$ cat src/rtl/mcu_pkg.sv
// Shared definitions for the parametrised accumulator core: opcodes, FSM states, flag indices.
package mcu_pkg;

  localparam int unsigned OPC_W  = 4;
  localparam int unsigned FLAG_Z = 0;
  localparam int unsigned FLAG_C = 1;
  localparam int unsigned FLAG_N = 2;

  localparam logic [OPC_W-1:0] OP_NOP  = 4'h0;
  localparam logic [OPC_W-1:0] OP_LDI  = 4'h1;
  localparam logic [OPC_W-1:0] OP_LD   = 4'h2;
  localparam logic [OPC_W-1:0] OP_ST   = 4'h3;
  localparam logic [OPC_W-1:0] OP_ADD  = 4'h4;
  localparam logic [OPC_W-1:0] OP_SUB  = 4'h5;
  localparam logic [OPC_W-1:0] OP_AND  = 4'h6;
  localparam logic [OPC_W-1:0] OP_OR   = 4'h7;
  localparam logic [OPC_W-1:0] OP_XOR  = 4'h8;
  localparam logic [OPC_W-1:0] OP_ADDI = 4'h9;
  localparam logic [OPC_W-1:0] OP_JMP  = 4'hA;
  localparam logic [OPC_W-1:0] OP_JZ   = 4'hB;
  localparam logic [OPC_W-1:0] OP_JC   = 4'hC;
  localparam logic [OPC_W-1:0] OP_OUT  = 4'hD;
  localparam logic [OPC_W-1:0] OP_IN   = 4'hE;
  localparam logic [OPC_W-1:0] OP_HLT  = 4'hF;

  typedef enum logic [2:0] {
    S_LOAD, S_FETCH, S_DECODE, S_EXEC, S_PAUSE, S_WAIT_IN, S_HALT
  } state_t;

endpackage

$ cat src/rtl/mcu_core_param_if.sv
// Program-load and IN/OUT handshake bundle between a host (master) and the core (slave).
interface mcu_core_param_if
  import mcu_pkg::*;
#(
  parameter int unsigned DATA_W = 8,
  parameter int unsigned PC_W   = 8
);
  localparam int unsigned INSTR_W = DATA_W + OPC_W;

  logic               prog_we;
  logic [PC_W-1:0]    prog_addr;
  logic [INSTR_W-1:0] prog_data;
  logic [DATA_W-1:0]  in_data;
  logic               in_valid;
  logic               in_ready;
  logic [DATA_W-1:0]  out_data;
  logic               out_valid;

  modport master (
    output prog_we, prog_addr, prog_data, in_data, in_valid,
    input  in_ready, out_data, out_valid
  );

  modport slave (
    input  prog_we, prog_addr, prog_data, in_data, in_valid,
    output in_ready, out_data, out_valid
  );
endinterface

$ cat src/rtl/mcu_alu.sv
// Combinational ALU: computes the accumulator result and flag updates for the executing opcode.
module mcu_alu
  import mcu_pkg::*;
#(
  parameter int unsigned DATA_W = 8
) (
  input  logic [OPC_W-1:0]  opcode,
  input  logic [DATA_W-1:0] acc,
  input  logic [DATA_W-1:0] imm,
  input  logic [DATA_W-1:0] rf_val,
  input  logic              c_in,
  output logic [DATA_W-1:0] result,
  output logic              z,
  output logic              c,
  output logic              wr_acc
);
  logic [DATA_W:0] sum;

  always_comb begin
    sum    = '0;
    result = acc;
    c      = c_in;
    wr_acc = 1'b0;
    case (opcode)
      OP_LDI:  begin result = imm;    wr_acc = 1'b1; end
      OP_LD:   begin result = rf_val; wr_acc = 1'b1; end
      OP_ADD: begin
        sum = {1'b0, acc} + {1'b0, rf_val};
        result = sum[DATA_W-1:0]; c = sum[DATA_W]; wr_acc = 1'b1;
      end
      // Top bit of the widened difference is the unsigned borrow
      OP_SUB: begin
        sum = {1'b0, acc} - {1'b0, rf_val};
        result = sum[DATA_W-1:0]; c = sum[DATA_W]; wr_acc = 1'b1;
      end
      OP_AND:  begin result = acc & rf_val; wr_acc = 1'b1; end
      OP_OR:   begin result = acc | rf_val; wr_acc = 1'b1; end
      OP_XOR:  begin result = acc ^ rf_val; wr_acc = 1'b1; end
      OP_ADDI: begin
        sum = {1'b0, acc} + {1'b0, imm};
        result = sum[DATA_W-1:0]; c = sum[DATA_W]; wr_acc = 1'b1;
      end
      default: ;
    endcase
    z = (result == '0);
  end
endmodule

$ cat src/rtl/mcu_core_param.sv
// Accumulator microcontroller: port-loaded program RAM, register file, Z/C flags, IN/OUT handshake, halt and single-step.
module mcu_core_param
  import mcu_pkg::*;
#(
  parameter int unsigned DATA_W = 8,
  parameter int unsigned PC_W   = 8,
  parameter int unsigned RF_AW  = 4
) (
  input  logic               clk,
  input  logic               rst,
  mcu_core_param_if.slave    bus,
  input  logic               start,
  input  logic               step_mode,
  input  logic               step,
  output logic [PC_W-1:0]    pc,
  output logic [DATA_W-1:0]  acc,
  output logic               flag_z,
  output logic               flag_c,
  output logic               halted
);
  localparam int unsigned INSTR_W = DATA_W + OPC_W;
  localparam int unsigned RAM_D   = 2 ** PC_W;
  localparam int unsigned RF_D    = 2 ** RF_AW;

  state_t state, state_nxt;

  logic [INSTR_W-1:0] ram [RAM_D];
  logic [DATA_W-1:0]  rf  [RF_D];
  logic [INSTR_W-1:0] ir;
  logic [DATA_W-1:0]  rf_q;

  logic [OPC_W-1:0]  opcode;
  logic [DATA_W-1:0] operand;
  logic [RF_AW-1:0]  rf_a;
  logic [PC_W-1:0]   target;
  logic              in_hs_c;
  logic              jump_c;
  logic [DATA_W-1:0] alu_res;
  logic              alu_z, alu_c, alu_wr;

  assign opcode  = ir[INSTR_W-1 -: OPC_W];
  assign operand = ir[DATA_W-1:0];
  assign rf_a    = RF_AW'(operand);
  assign target  = PC_W'(operand);
  assign in_hs_c = (state == S_WAIT_IN) && bus.in_valid && bus.in_ready;

  always_comb begin
    case (opcode)
      OP_JMP:  jump_c = 1'b1;
      OP_JZ:   jump_c = flag_z;
      OP_JC:   jump_c = flag_c;
      default: jump_c = 1'b0;
    endcase
  end

  mcu_alu #(.DATA_W(DATA_W)) u_alu (
    .opcode (opcode),
    .acc    (acc),
    .imm    (operand),
    .rf_val (rf_q),
    .c_in   (flag_c),
    .result (alu_res),
    .z      (alu_z),
    .c      (alu_c),
    .wr_acc (alu_wr)
  );

  always_ff @(posedge clk) begin
    if (!rst) state <= S_LOAD;
    else      state <= state_nxt;
  end

  always_comb begin
    state_nxt = state;
    case (state)
      S_LOAD:    if (start) state_nxt = S_FETCH;
      S_FETCH:   state_nxt = S_DECODE;
      S_DECODE:  state_nxt = S_EXEC;
      S_EXEC: begin
        if (opcode == OP_HLT)     state_nxt = S_HALT;
        else if (opcode == OP_IN) state_nxt = S_WAIT_IN;
        else                      state_nxt = step_mode ? S_PAUSE : S_FETCH;
      end
      S_PAUSE:   if (step || !step_mode) state_nxt = S_FETCH;
      S_WAIT_IN: if (in_hs_c) state_nxt = step_mode ? S_PAUSE : S_FETCH;
      S_HALT:    if (start) state_nxt = S_FETCH;
      default:   state_nxt = S_LOAD;
    endcase
  end

  // Architectural registers and I/O; increment in DECODE, jump overrides in EXEC
  always_ff @(posedge clk) begin
    if (!rst) begin
      pc            <= '0;
      acc           <= '0;
      flag_z        <= 1'b0;
      flag_c        <= 1'b0;
      halted        <= 1'b0;
      ir            <= '0;
      rf_q          <= '0;
      bus.out_data  <= '0;
      bus.out_valid <= 1'b0;
      bus.in_ready  <= 1'b0;
    end else begin
      bus.out_valid <= 1'b0;
      halted        <= (state_nxt == S_HALT);
      case (state)
        S_LOAD, S_HALT: if (start) pc <= '0;
        S_FETCH:  ir <= ram[pc];
        S_DECODE: begin
          rf_q <= rf[rf_a];
          pc   <= pc + PC_W'(1);
        end
        S_EXEC: begin
          if (alu_wr) begin
            acc    <= alu_res;
            flag_z <= alu_z;
          end
          flag_c <= alu_c;
          if (jump_c) pc <= target;
          if (opcode == OP_OUT) begin
            bus.out_data  <= acc;
            bus.out_valid <= 1'b1;
          end
          if (opcode == OP_IN) bus.in_ready <= 1'b1;
        end
        S_WAIT_IN: if (in_hs_c) begin
          acc          <= bus.in_data;
          flag_z       <= (bus.in_data == '0);
          bus.in_ready <= 1'b0;
        end
        default: ;
      endcase
    end
  end

  // Storage arrays are not reset; writes are blocked while reset is asserted
  always_ff @(posedge clk) begin
    if (rst && state == S_LOAD && bus.prog_we) ram[bus.prog_addr] <= bus.prog_data;
  end

  always_ff @(posedge clk) begin
    if (rst && state == S_EXEC && opcode == OP_ST) rf[rf_a] <= acc;
  end
endmodule
$ cat src/flat_wrapper.sv
// flat-port wrapper written by rule: the top's interface ports become plain ports
module mcu_core_param_flat import mcu_pkg::*;
#(
  parameter int unsigned DATA_W = 8,
  parameter int unsigned PC_W   = 8,
  parameter int unsigned RF_AW  = 4
)
  (clk, rst, start, step_mode, step, pc, acc, flag_z, flag_c, halted, bus_prog_we, bus_prog_addr, bus_prog_data, bus_in_data, bus_in_valid, bus_in_ready, bus_out_data, bus_out_valid);
  mcu_core_param_if #(.DATA_W(DATA_W), .PC_W(PC_W)) bus_i ();
  input  logic clk;
  input  logic rst;
  input  logic start;
  input  logic step_mode;
  input  logic step;
  output logic [PC_W-1:0] pc;
  output logic [DATA_W-1:0] acc;
  output logic flag_z;
  output logic flag_c;
  output logic halted;
  input wire logic [$bits(bus_i.prog_we)-1:0] bus_prog_we;
  input wire logic [$bits(bus_i.prog_addr)-1:0] bus_prog_addr;
  input wire logic [$bits(bus_i.prog_data)-1:0] bus_prog_data;
  input wire logic [$bits(bus_i.in_data)-1:0] bus_in_data;
  input wire logic [$bits(bus_i.in_valid)-1:0] bus_in_valid;
  output wire logic [$bits(bus_i.in_ready)-1:0] bus_in_ready;
  output wire logic [$bits(bus_i.out_data)-1:0] bus_out_data;
  output wire logic [$bits(bus_i.out_valid)-1:0] bus_out_valid;
  assign bus_i.prog_we = bus_prog_we;
  assign bus_i.prog_addr = bus_prog_addr;
  assign bus_i.prog_data = bus_prog_data;
  assign bus_i.in_data = bus_in_data;
  assign bus_i.in_valid = bus_in_valid;
  assign bus_in_ready = bus_i.in_ready;
  assign bus_out_data = bus_i.out_data;
  assign bus_out_valid = bus_i.out_valid;
  mcu_core_param #(.DATA_W(DATA_W), .PC_W(PC_W), .RF_AW(RF_AW)) u_core (.clk(clk), .rst(rst), .bus(bus_i), .start(start), .step_mode(step_mode), .step(step), .pc(pc), .acc(acc), .flag_z(flag_z), .flag_c(flag_c), .halted(halted));
endmodule
$ cat config.mk
export PLATFORM = ihp-sg13g2
export DESIGN_NAME = mcu_core_param_flat
export DESIGN_NICKNAME = d
export VERILOG_FILES = /design/src/rtl/mcu_pkg.sv /design/src/rtl/mcu_core_param_if.sv /design/src/rtl/mcu_alu.sv /design/src/rtl/mcu_core_param.sv /design/src/flat_wrapper.sv
export SDC_FILE = /design/constraint.sdc
export NUM_CORES = 2
export LEC_CHECK = 0
export ABC_AREA = 1
export ABC_CLOCK_PERIOD_IN_PS = 4500
export BUFFER_PORTS_ARGS = -buffer_cell sg13g2_buf_4
export CAP_MARGIN = 20
export CORE_UTILIZATION = 45
export CTS_CLUSTER_SIZE = 7
export DETAILED_ROUTE_END_ITERATION = 12
export PLACE_DENSITY_LB_ADDON = 0.15
export SYNTH_ARGS = -nofsm -noshare
export SYNTH_HDL_FRONTEND = slang
export SYNTH_HIERARCHICAL = 1
export SYNTH_SLANG_ARGS = --single-unit
$ cat constraint.sdc
create_clock -name clk -period 4.5 [get_ports clk]
set_input_delay 0.9 -clock clk [delete_from_list [all_inputs] [get_ports clk]]
set_output_delay 0.9 -clock clk [all_outputs]
set_load 0.02 [all_outputs]
-- Word-level counts from Yosys, hierarchy flattened
Memory sizes are Yosys's and may differ from the RTL's. A register that Yosys moved wholly into a read port is not among the register bits.
Cells that the tools add are included.
- register bits after elaboration: 32
- bits in writable memories: 3200
- bits of input ports: 35
- output and inout bits: 29
- logic and storage cells: 97
- memories: 2
- add/subtract/negate cells: 4
- equality and inequality tests: 27
- muxes and demuxes: 28
- bitwise gates (word level): 3
- reductions and logical operators: 24
- memories (name ; depth ; width ; rd ports ; clocked after Yosys merged registers in ; write ports ; line ; text):
    u_core.ram ; 256 ; 12 ; 1 ; 1 ; 1 ; mcu_core_param.sv:27 ; logic [INSTR_W-1:0] ram [RAM_D];
    u_core.rf ; 16 ; 8 ; 1 ; 1 ; 1 ; mcu_core_param.sv:28 ; logic [DATA_W-1:0] rf [RF_D];
- operators by type and width (kind ; count):
    $pmux 8 s8 ; 1
    $eq 4x4->1 const B ; 8
    $mux 8 ; 4
    $pmux 8 s3 ; 1
    $add 8x8->9 ; 2
    $mux 3 ; 6
    $pmux 3 s6 ; 1
    $eq 4x3->1 const B ; 4
    $logic_not 8->1 ; 2
    $pmux 8 s2 ; 1
    $eq 3x3->1 const B ; 4
    $mux 1 ; 10
    $ne 2x1->1 const B ; 5
    $reduce_and 3->1 ; 3
    $sub 8x8->9 ; 1
    $add 8x1->8 const B ; 1
    $and 8x8->8 ; 1
    $eq 4x2->1 const B ; 2
    $or 8x8->8 ; 1
    $reduce_or 8->1 ; 1
    $xor 8x8->8 ; 1
    $eq 3x2->1 const B ; 2
    $logic_and 1x1->1 ; 6
    $pmux 1 s3 ; 2
    other kinds (10) ; 16

-- Logic depth before layout (Yosys ltp)
- depth after elaboration: 6
- depth in mapped cells: 20
- gate-level depth less buffers: 20

-- Cells and area by module
The synthesis kept the hierarchy.
- by module, submodules not included (module ; times used ; cells an instance ; area each (µm²) ; seq. area each (µm²)):
    mcu_core_param ; 1 ; 17940 ; 307830.3 ; 159311.6
    mcu_alu ; 1 ; 263 ; 2287.7 ; 0.0

-- Worst setup path after synthesis
No wires, ideal clock.
- path type: input to register
- start point: input port rst
- end point: memory u_core/ram[20][0] in the netlist's numbering
- library setup time: 128 ps
- arrival: 1855 ps
- data required time: 4372 ps
- path slack: 2517 ps
- cell stages on the path: 11
- path buffers: 5
- cell sequence: buf_1 > nand4_1 > nor2_2 > nand2_2 > nor2_2 > buf_8 > buf_16 > nand2_2 > buf_8 > buf_16 > o21ai_1
- word-level cells in the longest chain between the ends: 4
- RTL lines (element ; line ; text):
    start: declaration ; flat_wrapper.sv:11 ; input logic rst;
    $logic_and 1x1->1 (2 in series) ; mcu_core_param.sv:139 ; if (rst && state == S_LOAD && bus.prog_we) ram[bus.prog_addr] <= bus.prog_data;
    $mux 1 ; mcu_core_param.sv:139 ;
    $mux 1 (not written as such) ; mcu_core_param.sv:139 ;
    end: declaration ; mcu_core_param.sv:27 ;
Every way passes these cells.

==> reports/metrics.cfg <==
[status]
status=finished with violations
violations=max-fanout violations

[logic_synthesis]
synthCells=18200
yosysTopAreaCellShare_pct=51.4
avgSynthCellArea_um2=17.0
synth_flop_cell=dfrbpq_1
synth.area.top_cells=dfrbpq_1 (51%), o21ai_1 (9.4%), nand2_1 (9.3%)
seq_area_frac_synth_pct=51.4
synth.ff_latch_count=3252
yosysWarnings=5
synth_area_mm2=0.310
yosysUniqueCellTypes=36
synth_top_area_cell=dfrbpq_1

[worst_setup_path]
slowest_delay_ps=410
worst_path_dominant_cell_family=buffers and inverters
cp.required_ps=4940
r2r.worst_path.cells=18
crit_end=u_core/ir[7]
worst_path_max_delay_cell=buf_1
crit_path_frequent_cell=nand3_1
crit_arrival_ps=4020
rr_endpoint=u_core/ir[7]
critical_path.startpoint_type=flip-flop
reg2reg_from=u_core/pc[0]
cp.depth=18
crit_buf_inv=7
r2r_setup_slack_ps=930
critPathLaunch=u_core/pc[0]
crit_path_end_kind=flip-flop
cp_cell_sequence=buf_1, inv_4, buf_4, buf_1, buf_1, buf_1, buf_1, nand2b_1, nand3_1, nand3_1, nand3_1, nand3_1, nand3_1, nand3_1, nand3_1, nand2_1, nor2b_1, nor2b_1
cp_max_fo=8
path_class=flip-flop to flip-flop

[detailed_routing]
first_iter_violations=8167
wl_metal2_mm=356
dr_wl_metal3_mm=343
post-route-drc-count=0
ant_nets=0
via_per_inst=5.90
dr_wl_metal4_mm=27.7
drt_first_pass_iters=5
detail_route.wl_per_cell_um=32.0
drt-total-wl_mm=728
via_count=134000

[clock_tree]
clk_path_buf_depth=5
clock_latency_ps=560
cts_setup_buffers=0
path_clk_slew_ps=20
cts_buffers=662
cts_root_buf=buf_16
htree_levels=7
ctsHoldBuffers=0
clock-sinks=3252
cts_tree=built
cts-resized-gates=0

[grt]
grt_antenna_before_repair=19
overflow=0
grt_use_total_pct=12.1
grt_pass1_vias=133000
grt_pass1_wl_mm=1050
grt_max_degree=17

[sta]
slew_headroom_pct=64.8
finalCriticalPeriod_ps=3570
fmax_ghz=0.280
fin_setup_tns_ps=0
fin_crit_sh_pct=79.4
final-setup-viol-count=0
clock_skew_ps=20.5
drv_fanout=5
hold_violations=0
rsz0062_at_grt=no
worst_slew_pin_slew_ps=882
slew_violations=0

[job]
maxCapViolCount=0

[power_and_ir_drop]
ir_worst_vdd_uv=14200
p_leak_nw=23100
power_mw=86.2
powerDensity_mw_per_mm2=249

[placement]
gp_congestion=0.487
dpl.hpwl_mm=557
io_buffers=63

[final_layout]
final_cell_mix=nand2_1 (3965), dfrbpq_1 (3252), tiehi (3252)
multiInputGateArea_mm2=0.110
layout_commonest_cell=nand2_1
drive_gt1_share_pct=6.80
fillers=39500
final_nets=22700
syn_to_final_growth_pct=11.6
final-seq-area_mm2=0.159

[floorplanning]
die-area_mm2=0.748
initial_utilization_pct=45.2
die_w_um=865
io_pins=64
coreArea_mm2=0.687
die_h_um=865
tap_cells=0
num_rows=219

[min_path]
hp-start=u_core/ram[73][8]
min_path_type=flip-flop to flip-flop

where the power goes:
group | total, mW | internal, mW | switching [mW]
Combinational | 12.4 | 3.36 | 9.06
Clock | 33.2 | 22.9 | 10.3
Sequential | 40.5 | 40.2 | 0.368
worst register-to-register path: stages (launching register included):
cell,delay [ps]
dfrbpq_1,220
buf_1,240
inv_4,100
buf_4,140
buf_1,290
buf_1,410
buf_1,280
buf_1,200
nand2b_1,90
nand3_1,40
nand3_1,130
nand3_1,120
nand3_1,220
nand3_1,90
nand3_1,330
nand3_1,220
nand2_1,210
nor2b_1,90
nor2b_1,40
Yosys cell counts, drive strengths merged, types with 7 or more instances:
cell,count
nand2,4556
o21ai,3226
nand2b,1166
nand4,9
a221oi,7
a21oi,966
nor2,328
inv,385
dfrbpq,3252
nand3b,20
nand3,1909
buf,1891
mux2,128
a22oi,123
nor2b,160
nor4,7
xor2,7
nor3,55
sequential cells by signal, summed over array words and instances, names as in the netlist:
name,cells
u_core/ram,3072
u_core/rf,128
u_core/ir,12
u_core/acc,8
u_core/bus.out_data,8
u_core/pc,8
u_core/rf_q,8
u_core/state,3
u_core/bus.in_ready,1
u_core/bus.out_valid,1
u_core/flag_c,1
u_core/flag_z,1
u_core/halted,1
cells by family (layout without fill, tap and decap cells):
family                 count (synthesis)  count (layout)  share of synthesized area, %
AND/OR/NAND/NOR                     8214            8214                          21.9
AO/OA/AOI/OAI                       4322            4322                          12.7
flip-flops                          3252            3252                          51.4
buffers and inverters               2276            3566                          13.2
multiplexers                         128             128                         0.749
XOR/XNOR                              10              10                        0.0468
other                                  1            3256                       0.00234
through the flow:
step	hold slack, ps	instances	instance area [um2]	setup slack, ps	util, %
2_1_floorplan	264	21500	334000	2520	-
3_3_place_gp	274	22000	314000	868	45.7
3_5_place_dp	278	22000	314000	858	45.7
4_1_cts	285	22700	346000	826	50.4
5_1_grt	288	22700	346000	540	50.4
6_report	282	22700	346000	925	50.4
cell type report:
type                    count  area share (%)
diodes                      4         0.00629
clock buffers             709            9.29
clock inverters             2         0.00367
inverters                 385           0.617
multi-input cells       12700            31.8
flip-flops and latches   3252            46.0
tie cells                3252            6.82
repair buffers           2470            5.46
worst min path at each step:
stage | to | slack, ps | cells after the start
after CTS | u_core/ram[73][8] | 290 | 2
after global routing | u_core/flag_z | 290 | 4
after floorplan | u_core/ram[100][10] | 260 | 2
after global placement | u_core/ram[177][0] | 270 | 2
after detailed placement | u_core/ram[73][10] | 280 | 2
final | u_core/ram[73][8] | 280 | 2
routing by layer:
layer   track usage, %  vias up  share of wire [%]
Metal1               -    68600                  -
Metal2            27.6    62700                 49
Metal3            21.1     2919                 47
Metal4           0.361       83                3.8
Metal5          0.0553        -               0.21
No activity file was read; power rests on OpenSTA's default activity.
